**src/rtl/uart_rx.sv**
```systemverilog
// uart_rx: 8N1 serial receiver with 16x oversampling.
// A free-running baud-tick generator divides clk down to OVERSAMPLE ticks per bit.
// Each frame is sampled at mid-bit and delivered LSB-first. A good frame gives a
// one-clk o_rx_done pulse. A bad stop bit gives a one-clk o_frame_err pulse instead.
//
// Ports:
//   clk          in   1        system clock, rising edge
//   i_rst        in   1        asynchronous, active-high reset
//   i_rx         in   1        asynchronous serial line, idle high
//   o_rx_data    out  NB_DATA  last correctly framed byte, held until the next good frame
//   o_rx_done    out  1        one-clk strobe; o_rx_data is valid on the same cycle
//   o_frame_err  out  1        one-clk strobe when the stop bit is sampled low
module uart_rx #(
  parameter int NB_DATA    = 8,
  parameter int NB_STOP    = 16,
  parameter int CLK_FREQ   = 50_000_000,
  parameter int BAUD_RATE  = 9600,
  parameter int OVERSAMPLE = 16
) (
  input  logic               clk,
  input  logic               i_rst,
  input  logic               i_rx,
  output logic [NB_DATA-1:0] o_rx_data,
  output logic               o_rx_done,
  output logic               o_frame_err
);

  localparam int DIV   = CLK_FREQ / (BAUD_RATE * OVERSAMPLE);
  localparam int TW    = $clog2(DIV);
  localparam int SMAX  = (OVERSAMPLE > NB_STOP) ? OVERSAMPLE : NB_STOP;
  localparam int SW    = (SMAX > 1) ? $clog2(SMAX) : 1;
  localparam int NW    = (NB_DATA > 1) ? $clog2(NB_DATA) : 1;

  localparam logic [TW-1:0] TICK_LAST = TW'(DIV - 1);
  localparam logic [SW-1:0] MID       = SW'(OVERSAMPLE / 2 - 1);
  localparam logic [SW-1:0] BIT_LAST  = SW'(OVERSAMPLE - 1);
  localparam logic [SW-1:0] STOP_LAST = SW'(NB_STOP - 1);
  localparam logic [NW-1:0] DATA_LAST = NW'(NB_DATA - 1);

  typedef enum logic [2:0] {IDLE, START, DATA, STOP, BREAK} state_t;

  state_t               state;
  logic                 rx_meta;
  logic                 rx_s;
  logic [TW-1:0]        tick_cnt;
  logic                 tick;
  logic [SW-1:0]        s_cnt;
  logic [NW-1:0]        n_cnt;
  logic [NB_DATA-1:0]   shift;

  // Two-flop synchroniser. It resets to the idle line level, so a reset never
  // looks like a start bit.
  always_ff @(posedge clk or posedge i_rst) begin
    if (i_rst) begin
      rx_meta <= 1'b1;
      rx_s    <= 1'b1;
    end else begin
      // NOTE: use non-blocking assignments so that rx_s takes the old rx_meta.
      // This keeps the two register stages.
      rx_meta <= i_rx;
      rx_s    <= rx_meta;
    end
  end

  // The baud tick runs free. It is never realigned to a frame, so a sample
  // point can be off by up to one tick.
  always_ff @(posedge clk or posedge i_rst) begin
    if (i_rst) begin
      tick_cnt <= '0;
    end else if (tick) begin
      tick_cnt <= '0;
    end else begin
      tick_cnt <= tick_cnt + 1'b1;
    end
  end

  assign tick = (tick_cnt == TICK_LAST);

  // Receive FSM. The strobes are registered and default low, so each one is
  // high for exactly one clk.
  always_ff @(posedge clk or posedge i_rst) begin
    if (i_rst) begin
      state       <= IDLE;
      s_cnt       <= '0;
      n_cnt       <= '0;
      shift       <= '0;
      o_rx_data   <= '0;
      o_rx_done   <= 1'b0;
      o_frame_err <= 1'b0;
    end else begin
      o_rx_done   <= 1'b0;
      o_frame_err <= 1'b0;
      unique case (state)
        IDLE: begin
          if (!rx_s) begin
            state <= START;
            s_cnt <= '0;
          end
        end
        START: begin
          if (tick) begin
            if (s_cnt == MID) begin
              // The line is checked again at mid start bit. If it is high, the
              // low level was a glitch and is dropped.
              s_cnt <= '0;
              n_cnt <= '0;
              state <= rx_s ? IDLE : DATA;
            end else begin
              s_cnt <= s_cnt + 1'b1;
            end
          end
        end
        DATA: begin
          if (tick) begin
            if (s_cnt == BIT_LAST) begin
              shift <= {rx_s, shift[NB_DATA-1:1]};
              s_cnt <= '0;
              if (n_cnt == DATA_LAST) state <= STOP;
              else                    n_cnt <= n_cnt + 1'b1;
            end else begin
              s_cnt <= s_cnt + 1'b1;
            end
          end
        end
        STOP: begin
          if (tick) begin
            if (s_cnt == STOP_LAST) begin
              s_cnt <= '0;
              if (rx_s) begin
                o_rx_data <= shift;
                o_rx_done <= 1'b1;
                state     <= IDLE;
              end else begin
                o_frame_err <= 1'b1;
                state       <= BREAK;
              end
            end else begin
              s_cnt <= s_cnt + 1'b1;
            end
          end
        end
        BREAK: begin
          // A held-low line gives only the single error above. Reception starts
          // again only after the line goes back to idle.
          if (rx_s) state <= IDLE;
        end
        default: state <= IDLE;
      endcase
    end
  end

endmodule

```
**config.mk**
```make
export PLATFORM = ihp-sg13g2
export DESIGN_NAME = uart_rx
export DESIGN_NICKNAME = d
export VERILOG_FILES = /design/src/rtl/uart_rx.sv
export SDC_FILE = /design/constraint.sdc
export NUM_CORES = 1
export LEC_CHECK = 0
export BUFFER_PORTS_ARGS = -buffer_cell sg13g2_buf_2
export CELL_PAD_IN_SITES_DETAIL_PLACEMENT = 1
export CELL_PAD_IN_SITES_GLOBAL_PLACEMENT = 2
export CORE_MARGIN = 20
export CORE_UTILIZATION = 25
export CTS_BUF_LIST = sg13g2_buf_8
export CTS_CLUSTER_SIZE = 4
export DETAILED_ROUTE_END_ITERATION = 16
export PLACE_DENSITY_LB_ADDON = 0.1
export SETUP_SLACK_MARGIN = 0.02
export SLEW_MARGIN = 20
export SYNTH_ARGS = -nofsm -noshare
export SYNTH_HDL_FRONTEND = slang
export SYNTH_SLANG_ARGS = --single-unit
```
**constraint.sdc**
```tcl
create_clock -name clk -period 1.1 [get_ports clk]
set_input_delay 0.11 -clock clk [delete_from_list [all_inputs] [get_ports clk]]
set_output_delay 0.11 -clock clk [all_outputs]
set_load 0.02 [all_outputs]
```
==> results of run 1 <==
==> final cells by class <==
class                           instances  area, sq um  area share, %
Sequential cell                        39         1910           45.6
Multi-Input combinational cell        110         1350           32.2
Timing Repair Buffer                   67          626           14.9
Clock buffer                            9          212           5.07
Inverter                                9         50.8           1.21
Clock inverter                          7         38.1          0.909
==> cell usage after synthesis <==
| master | n | area share (%) |
|---|---|---|
| o21ai_1 | 9 | 2.5 |
| and4_2 | 1 | 0.49 |
| inv_2 | 1 | 0.22 |
| or2_1 | 1 | 0.27 |
| nor3_2 | 1 | 0.49 |
| nand2b_1 | 1 | 0.27 |
| mux2_1 | 20 | 11 |
| nand4_1 | 5 | 1.6 |
| and3_1 | 5 | 1.9 |
| nand3_1 | 12 | 3.3 |
| xnor2_1 | 4 | 1.8 |
| and2_1 | 3 | 0.82 |
| a221oi_1 | 1 | 0.44 |
| nor4_1 | 1 | 0.33 |
| a22oi_1 | 2 | 0.66 |
| nor2b_1 | 4 | 1.1 |
| nand2b_2 | 1 | 0.44 |
| nor2_1 | 13 | 2.8 |
| buf_4 | 1 | 0.44 |
| nor3_1 | 3 | 0.82 |
| or4_2 | 1 | 0.49 |
| nor4_2 | 1 | 0.66 |
| and4_1 | 2 | 0.88 |
| a21o_1 | 5 | 1.9 |
| inv_1 | 8 | 1.3 |
| xor2_1 | 4 | 1.8 |
| or4_1 | 2 | 0.88 |
| buf_2 | 3 | 0.82 |
| a21oi_1 | 3 | 0.82 |
| dfrbpq_1 | 39 | 58 |
| nand2_1 | 5 | 1.1 |
==> through the flow <==
| stage | instance area, sq um | setup WS, ns | setup TNS (ns) | util [%] |
|---|---|---|---|---|
| CTS | 4110 | -0.0839 | -1.19 | 32.7 |
| detailed placement | 3790 | -0.0800 | -1.78 | 30.1 |
| global placement | 3790 | -0.0950 | -1.41 | 30.1 |
| finish | 4190 | -0.0442 | -0.553 | 33.3 |
| global route | 4190 | -0.130 | -2.60 | 33.3 |
| floorplan | 3310 | -0.00631 | -0.0505 | - |
==> power breakdown <==
part           switching [mW]  internal (mW)
Clock                   0.401          0.620
Combinational          0.0656         0.0397
Sequential            0.00681           1.91
Total                   0.473           2.57
==> state kept, by name, summed over array words and instances, names as in the netlist <==
register     count
shift            8
o_frame_err      1
n_cnt            3
tick_cnt         9
o_rx_done        1
rx_s             1
rx_meta          1
s_cnt            4
state            3
o_rx_data        8
==> logic make-up after synthesis <==
family | synth area share [%]
xor gates and xnor gates | 3.51
buffers and inverters | 2.79
muxes | 11.0
AOI/OAI and AO/OA | 6.30
and+or+nand+nor | 18.7
DFF | 57.7
==> repair_timing <==
action	CTS	global route
hold buffers	0	0
pin swaps	11	8
setup buffers	2	4
setup endpoints to repair	31	32
resized for setup	14	9
==> worst max-delay path: cells and delay by family, from the launching register on <==
family,cells,cell delay [ns]
buffers and inverters,1,0.13
flip-flops,1,0.18
multiplexers,1,0.13
AND/OR/NAND/NOR,4,0.59
==> per-layer routing <==
metal   part of all wire [%]  up-vias  routed length (um)
Metal1                     -      762                   -
Metal2                    58      675                3710
Metal3                    42        2                2670
Metal4                  0.23        0                  15
Metal5                     0        -                   0
==> path summary, 6_finish.rpt <==
kind	startpoint	endpoint	slack, ns	cells past startpoint
max reg2reg	tick_cnt[4]	o_rx_data[1]	-0.04	6
min reg2reg	rx_meta	rx_s	0.19	0
min	i_rx	rx_meta	0.05	2
max in group asynchronous	i_rst	state[0]	0.54	4
max	tick_cnt[4]	o_rx_data[1]	-0.04	6
min in group asynchronous	i_rst	tick_cnt[4]	0.30	2
==> impl_metrics.yaml, run 1 <==
pwr:
  ir_drop_v: 0.00615
  leakage_nw: 526
  total_power_mw: 3.05
  p_per_area_mw_per_mm2: 727
job:
  max_cap_violations: 0
worst_setup_path:
  path_class: "reg2reg"
  path_cells: "nand2b_1, nor3_2, and4_1, nand3_1, buf_8, mux2_1"
  required_ns: 1.15
  startpoint_type: "flop"
  cp_slowest_cell: "and4_1"
  arrival_ns: 1.19
  cp-end-kind: "flop"
  path_max_fanout: 8
  slowest_delay_ns: 0.21
floorplan:
  start_util_pct: 26.3
  die_y_um: 155
  die_area_sq_mm: 0.0241
  pin_count: 13
  die-width_um: 155
  tap_cells: 0
  core_area_sq_mm: 0.0126
  rows: 29
cts:
  clock_path_buffers: 2
  clk_pin_slew_ns: 0.03
  cts_tree: "done"
  cts.root.buffer_cell: "buf_8"
  numCtsBuffers: 9
  cts.sinks: 39
  cts_max_level: 3
  clock_latency_ns: 0.17
global_routing:
  metal4_usage_pct: 0
  top_usage_layer: "Metal2"
  grt_usage_pct: 3.89
  grtUsagemetal3_pct: 5.96
  gr-total-overflow: 0
  antenna_found_initial: 0
  grt_max_degree: 9
  grt.metal2_usage_pct: 10.1
  grt_pass1_vias: 1555
  grt_pass1_wl_um: 10400
synthesis:
  syn_area_sq_mm: 0.00331
  synth_nets: 165
  yosysSeqAreaShare_pct: 57.7
  ys_ff_latch: 39
  yosysUniqueCellTypes: 31
  netlist_instances: 162
  syn_area_per_cell_sq_um: 20.4
  synth_warnings: 1
final_layout:
  area_growth_syn_to_layout_pct: 26.5
  fill_cells: 888
  drive_above_1_share_pct: 23.2
  nets: 239
  instances_no_fill: 241
  mostFrequentLayoutCells: "dfrbpq_1 (38), buf_1 (36), buf_2 (24)"
  insertedDiodeCount: 0
  final_common_cell: "dfrbpq_1"
drt:
  remaining_drc_errors: 0
  drt_iter0_markers: 53
  vias: 1439
  drtPass1Iterations: 4
  finalWirelength_um: 6390
  wl_per_cell_um: 26.5
  drt.antenna.violating_nets: 0
  vias_per_cell: 5.97
placement:
  gp_congestion: 0.463
  dp_cells: 219
  io_buffers: 12
  place_hpwl_um: 4900
sta:
  hold_ws_ns: 0.0458
  worst_pin_slew_ns: 0.227
  min_period_over_period_pct: 104
  finalHoldViolations: 0
  drv_fanout: 0
  fin_crit_ns: 1.14
  final.setup_skew_ns: 0.00501
  setup_violations: 22
  rsz0062_at_grt: "true"
  setup_ws_ns: -0.0442
  maxSlewViolCount: 0
  slew_headroom_pct: 90.9
  fmax_mhz: 874
outcome:
  violations: "setup timing"
  status: "finished with violations"
hold_path:
  worstHoldPathType: "in2reg"
No activity file was read; power rests on OpenSTA's default activity.
==> inputs of run 2 (changes only) <==
--- a/config.mk
+++ b/config.mk
@@ -5,6 +5,7 @@
 export SDC_FILE = /design/constraint.sdc
 export NUM_CORES = 1
 export LEC_CHECK = 0
+export ABC_AREA = 1
 export BUFFER_PORTS_ARGS = -buffer_cell sg13g2_buf_2
 export CELL_PAD_IN_SITES_DETAIL_PLACEMENT = 1
 export CELL_PAD_IN_SITES_GLOBAL_PLACEMENT = 2
==> run 2 against run 1 <==
Net effect: the run now ends clean; first-iteration DRC count increased by 7.5%; critical path type unchanged; non-clock buffer count down 12; via count increased by 1.2%.
==> impl_metrics.yaml, run 2 <==
sta:
  maxSlewViolCount: 0
  final.setup_skew_ns: 0.00588
  drv_fanout: 0
  setup_violations: 0
  rsz0062_at_grt: "true"
  fmax_mhz: 990
  slew_headroom_pct: 90.4
  fin_crit_ns: 1.01
  hold_ws_ns: 0.0433
  min_period_over_period_pct: 91.8
  worst_pin_slew_ns: 0.241
  finalHoldViolations: 0
drt:
  finalWirelength_um: 5690
  drt.antenna.violating_nets: 0
  vias_per_cell: 5.52
  remaining_drc_errors: 0
  wl_per_cell_um: 21.6
  drtPass1Iterations: 4
  drt_iter0_markers: 57
  vias: 1456
global_routing:
  gr-total-overflow: 0
  grt_pass1_wl_um: 9300
  grt.metal2_usage_pct: 8.23
  antenna_found_initial: 0
  grt_max_degree: 9
  grtUsagemetal3_pct: 5.97
  grt_usage_pct: 3.49
  grt_pass1_vias: 1584
  top_usage_layer: "Metal2"
  metal4_usage_pct: 0
pwr:
  ir_drop_v: 0.00915
  clock_power_share_pct: 26.1
  swShare_pct: 22.1
  leakage_nw: 531
  seqPwrFrac_pct: 56.3
  comb_power_share_pct: 17.7
  power_switching_uw: 836
  power.internal_mw: 2.95
  p_per_area_mw_per_mm2: 942
cts:
  numCtsBuffers: 9
  cts_hold_buf: 0
  cts_max_level: 3
  clock_latency_ns: 0.17
  cts.sinks: 39
  clock_path_buffers: 2
  cts.root.buffer_cell: "buf_8"
  clk_pin_slew_ns: 0.03
  cts_tree: "done"
synthesis:
  synthDominantCellAreaShare_pct: 57.4
  syn_area_per_cell_sq_um: 16.5
  yosysUniqueCellTypes: 24
  yosys-top-cells-area: "dfrbpq_1 (57%), nand2_1 (8.5%), o21ai_1 (7.1%)"
  yosys.area.top_type: "dfrbpq_1"
  synth_xor_area_share_pct: 2.18
  yosysSeqAreaShare_pct: 57.4
  synth_nets: 205
  synth_comb_area_leader: "simple AND/OR/NAND/NOR gates"
  yosys.area_share.simple_pct: 26.5
  synth_warnings: 1
  ys_ff_latch: 39
  ys.flop_type: "dfrbpq_1"
  syn_area_sq_mm: 0.00333
  synth_compound_area_share_pct: 7.74
  muxShareOfSynthArea_pct: 0.545
  synth_common_cells: "dfrbpq_1 (39), nand2_1 (39), o21ai_1 (26)"
  netlist_instances: 202
outcome:
  status: "finished clean"
floorplan:
  start_util_pct: 26.4
  pin_count: 13
  rows: 29
  die-width_um: 155
  die_area_sq_mm: 0.0241
  tap_cells: 0
  die_y_um: 155
  core_area_sq_mm: 0.0126
final_layout:
  mostFrequentLayoutCells: "nand2_1 (38), dfrbpq_1 (34), buf_1 (29)"
  insertedDiodeCount: 0
  instances_no_fill: 264
  final_common_cell: "nand2_1"
  area_growth_syn_to_layout_pct: 20.8
  largest_reg_flops: 9
  drive_above_1_share_pct: 25.8
  top_regs: "tick_cnt x9, o_rx_data x8, shift x8"
  top_register: "tick_cnt"
  nets: 268
worst_setup_path:
  arrival_ns: 1.06
  startpoint_type: "flop"
  cp-end-kind: "flop"
  path_class: "reg2reg"
  path_max_fanout: 5
  worstRegToRegCells: 7
  required_ns: 1.15
hold_path:
  holdPathStages: 2
  worstHoldPathType: "in2reg"
placement:
  io_buffers: 12
  gp_congestion: 0.459
  dp_cells: 247
  place_hpwl_um: 4340
job:
  max_cap_violations: 0
[run 2: cell count changes in the layout (fill, tap and decap cells not counted), moves of 7 or more]
cell,previous run,this run
nand2_2,0,11
inv_1,15,23
mux2_1,20,1
nor2_2,1,8
o21ai_1,9,26
buf_1,36,29
nand2_1,5,38
[run 2: logic make-up after synthesis]
| logic type | count (synthesis) |
|---|---|
| mux | 1 |
| buf+inv | 28 |
| xor+xnor | 5 |
| compound gates | 28 |
| simple gates | 101 |
| flops | 39 |
[run 2: layout make-up]
type                    instances  area [sq um]
flip-flops and latches         39          1920
clock inverters                 1          5.44
fillers                       926          8610
inverters                      25           142
repair buffers                 55           492
clock buffers                   9           212
multi-input cells             135          1250
[run 2: power groups by stage]
stage               logic, mW  clock network [mW]  registers, mW
finish                  0.668               0.987           2.13
global route            0.754                1.08           2.14
CTS                     0.624                1.02           2.12
detailed placement      0.618                   0           2.14
global placement        0.603                   0           2.14
floorplan               0.419                   0           2.13
[run 2: through the flow]
step | cell area (sq um) | total power, mW | setup slack (ns) | TNS, ns | utilization, %
4_1_cts | 3910 | 3.77 | 0.0299 | 0 | 31.0
3_3_place_gp | 3690 | 2.74 | -0.0138 | -0.0427 | 29.2
6_report | 4020 | 3.79 | 0.0900 | 0 | 31.8
2_1_floorplan | 3330 | 2.55 | 0.103 | 0 | -
5_1_grt | 4020 | 3.98 | -0.0220 | -0.109 | 31.8
3_5_place_dp | 3690 | 2.76 | 0.00698 | 0 | 29.2
[run 2: final timing paths]
path | to | slack, ns | startpoint
worst max-delay path | o_rx_data[0] | 0.09 | state[0]
min in group asynchronous | tick_cnt[4] | 0.25 | i_rst
worst min register to register | rx_s | 0.19 | rx_meta
worst min-delay path | rx_meta | 0.04 | i_rx
max in group asynchronous | s_cnt[2] | 0.54 | i_rst
worst max register to register | o_rx_data[0] | 0.09 | state[0]
[run 2: per-layer routing]
layer	share of wire, %	wire [um]
Metal2	54	3050
Metal3	46	2630
Metal4	0.19	11
Metal5	0	0
[run 2: what timing repair did]
| item | 4_1_cts | 5_1_grt |
|---|---|---|
| gates resized for setup | 2 | 15 |
| pin swaps | 0 | 13 |
| endpoints found under the setup margin | 5 | 27 |
| setup buffers | 0 | 7 |
[run 2: critical path, stage by stage, from the launching register on]
cell      delay, ns
dfrbpq_1       0.24
inv_2          0.06
nor3_2         0.11
inv_1          0.06
nor2_1         0.10
nand2_2        0.10
buf_8          0.10
mux2_1         0.12
==> inputs of run 3 (changes only) <==
--- a/config.mk
+++ b/config.mk
@@ -5,7 +5,7 @@
 export SDC_FILE = /design/constraint.sdc
 export NUM_CORES = 1
 export LEC_CHECK = 0
-export ABC_AREA = 1
+export ABC_AREA = 0
 export BUFFER_PORTS_ARGS = -buffer_cell sg13g2_buf_2
 export CELL_PAD_IN_SITES_DETAIL_PLACEMENT = 1
 export CELL_PAD_IN_SITES_GLOBAL_PLACEMENT = 2
@@ -14,7 +14,7 @@
 export CTS_BUF_LIST = sg13g2_buf_8
 export CTS_CLUSTER_SIZE = 4
 export DETAILED_ROUTE_END_ITERATION = 16
-export PLACE_DENSITY_LB_ADDON = 0.1
+export PLACE_DENSITY = 0.53
 export SETUP_SLACK_MARGIN = 0.02
 export SLEW_MARGIN = 20
 export SYNTH_ARGS = -nofsm -noshare
==> run 3 against run 2 <==
Net effect: the run now ends with setup timing unresolved; first-iteration DRC count shrank 19%; sequential power shrank 9.9%; global-route usage grew 0.37 points; final cell count shrank 9.8%; hold slack gained 0.0024 ns; combinational power shrank 84%; non-clock buffer count grew 9; count of clock-buffer cells in the layout is the same; clock skew shrank 0.0019 ns; critical endpoint is now o_rx_data[6].
==> impl_metrics.yaml, run 3 (synthesis results as in run 1) <==
cts:
  clk_pin_slew_ns: 0.03
  cts.sinks: 39
  cts_hold_buf: 0
  cts_tree: "done"
  cts_max_level: 3
  clock_path_buffers: 2
  cts.root.buffer_cell: "buf_8"
  clock_latency_ns: 0.17
  numCtsBuffers: 9
pwr:
  ir_drop_v: 0.00962
  leakage_nw: 527
  p_per_area_mw_per_mm2: 733
placement:
  dp_cells: 216
  place_hpwl_um: 4720
  io_buffers: 12
  gp_congestion: 0.473
  place_area_sq_mm: 0.00376
drt:
  finalWirelength_um: 6250
  vias: 1426
  drtPass1Iterations: 4
  wl_metal2_um: 3460
  wl_per_cell_um: 26.3
  vias_per_cell: 5.99
  remaining_drc_errors: 0
  metal3_length_um: 2750
  drt_iter0_markers: 46
  metal4_length_um: 37
  drt.antenna.violating_nets: 0
  top_layer: "Metal4"
final_layout:
  area_growth_syn_to_layout_pct: 25.2
  mostFrequentLayoutCells: "dfrbpq_1 (38), buf_1 (36), buf_2 (22)"
  instances_no_fill: 238
  insertedDiodeCount: 0
  fill_cells: 895
  largest_reg_flops: 9
  nets: 236
  top_regs: "tick_cnt x9, o_rx_data x8, shift x8"
  regArea_sq_mm: 0.00191
  drive_above_1_share_pct: 21.8
  top_register: "tick_cnt"
  utilization_pct: 33.0
  post-route-cell-area_sq_mm: 0.00415
  final_common_cell: "dfrbpq_1"
  multi_input_area_sq_mm: 0.00135
floorplan:
  tap_cells: 0
  die_y_um: 155
  core_area_sq_mm: 0.0126
  rows: 29
  die_area_sq_mm: 0.0241
  pin_count: 13
  start_util_pct: 26.3
  die-width_um: 155
sta:
  min_period_over_period_pct: 101
  setup_tns_ns: -0.0392
  finalHoldViolations: 0
  setup_violations: 9
  maxSlewViolCount: 0
  fin_crit_ns: 1.11
  worst_pin_slew_ns: 0.234
  drv_fanout: 0
  fmax_mhz: 903
  slew_headroom_pct: 90.7
  setup_ws_ns: -0.00682
  final.setup_skew_ns: 0.00396
  rsz0062_at_grt: "true"
global_routing:
  grt_pass1_wl_um: 10200
  gr-total-overflow: 0
  grt_max_degree: 9
  grt_usage_pct: 3.86
  grt_pass1_vias: 1548
  antenna_found_initial: 0
worst_setup_path:
  required_ns: 1.15
  path_max_fanout: 8
  startpoint_type: "flop"
  arrival_ns: 1.16
  cp-end-kind: "flop"
  path_class: "reg2reg"
outcome:
  violations: "setup timing"
  status: "finished with violations"
job:
  max_cap_violations: 0
hold_path:
  worstHoldPathType: "in2reg"
==> run 3: cell types whose count changed in the layout (fill, tap and decap cells not counted), sizes merged, moves of 3 or more <==
cell,before,now
nand2,49,5
inv,26,16
and2,0,3
mux2,1,20
buf,64,73
a21o,1,5
o21ai,26,9
or4,0,3
and3,0,5
and4,0,3
nor2,21,13
==> run 3: what timing repair did <==
item                                    CTS  global route
setup buffers                             3             3
endpoints found under the setup margin   31            32
pin swaps                                 8             9
gates resized for setup                  14             5
==> run 3: critical path, stage by stage, from the launching register on <==
cell and delay (ns):
dfrbpq_1 0.17, nand2b_1 0.10, nor3_2 0.16, and4_1 0.20
nand3_1 0.09, buf_4 0.13, mux2_1 0.14
==> run 3: layer usage <==
metal | vias up | track usage (%)
Metal1 | 759 | -
Metal2 | 657 | 10.0
Metal3 | 10 | 5.91
Metal4 | 0 | 0
Metal5 | - | 0
==> run 3: layout make-up <==
cell class                      count  area share [%]
Clock inverter                      7           0.919
Clock buffer                        9            5.12
Multi-Input combinational cell    110            32.5
Sequential cell                    39            46.1
Inverter                            9            1.23
Timing Repair Buffer               64            14.1
==> run 3: path summary, 6_finish.rpt <==
kind                              from            to  slack, ns  cells past startpoint
max                        tick_cnt[4]  o_rx_data[6]     -0.007                      6
min                               i_rx       rx_meta       0.05                      2
max reg2reg                tick_cnt[4]  o_rx_data[6]     -0.007                      6
min reg2reg                    rx_meta          rx_s       0.19                      0
max in group asynchronous        i_rst      state[0]       0.52                      3
min in group asynchronous        i_rst      shift[7]       0.29                      2
==> run 3: power by group <==
part	switching [mW]	total (mW)	internal [mW]
registers	0.00405	1.92	1.91
logic	0.0651	0.104	0.0384
clock network	0.398	1.02	0.620
total	0.467	3.04	2.57
==> run 3: stage by stage <==
step,hold WS (ns),setup slack (ns),power [mW]
global placement,0.188,-0.0392,2.03
CTS,0.0350,-0.0382,3.07
detailed placement,0.186,-0.0429,2.04
global route,0.0368,-0.0818,3.14
floorplan,0.161,-0.00631,2.00
finish,0.0457,-0.00682,3.04
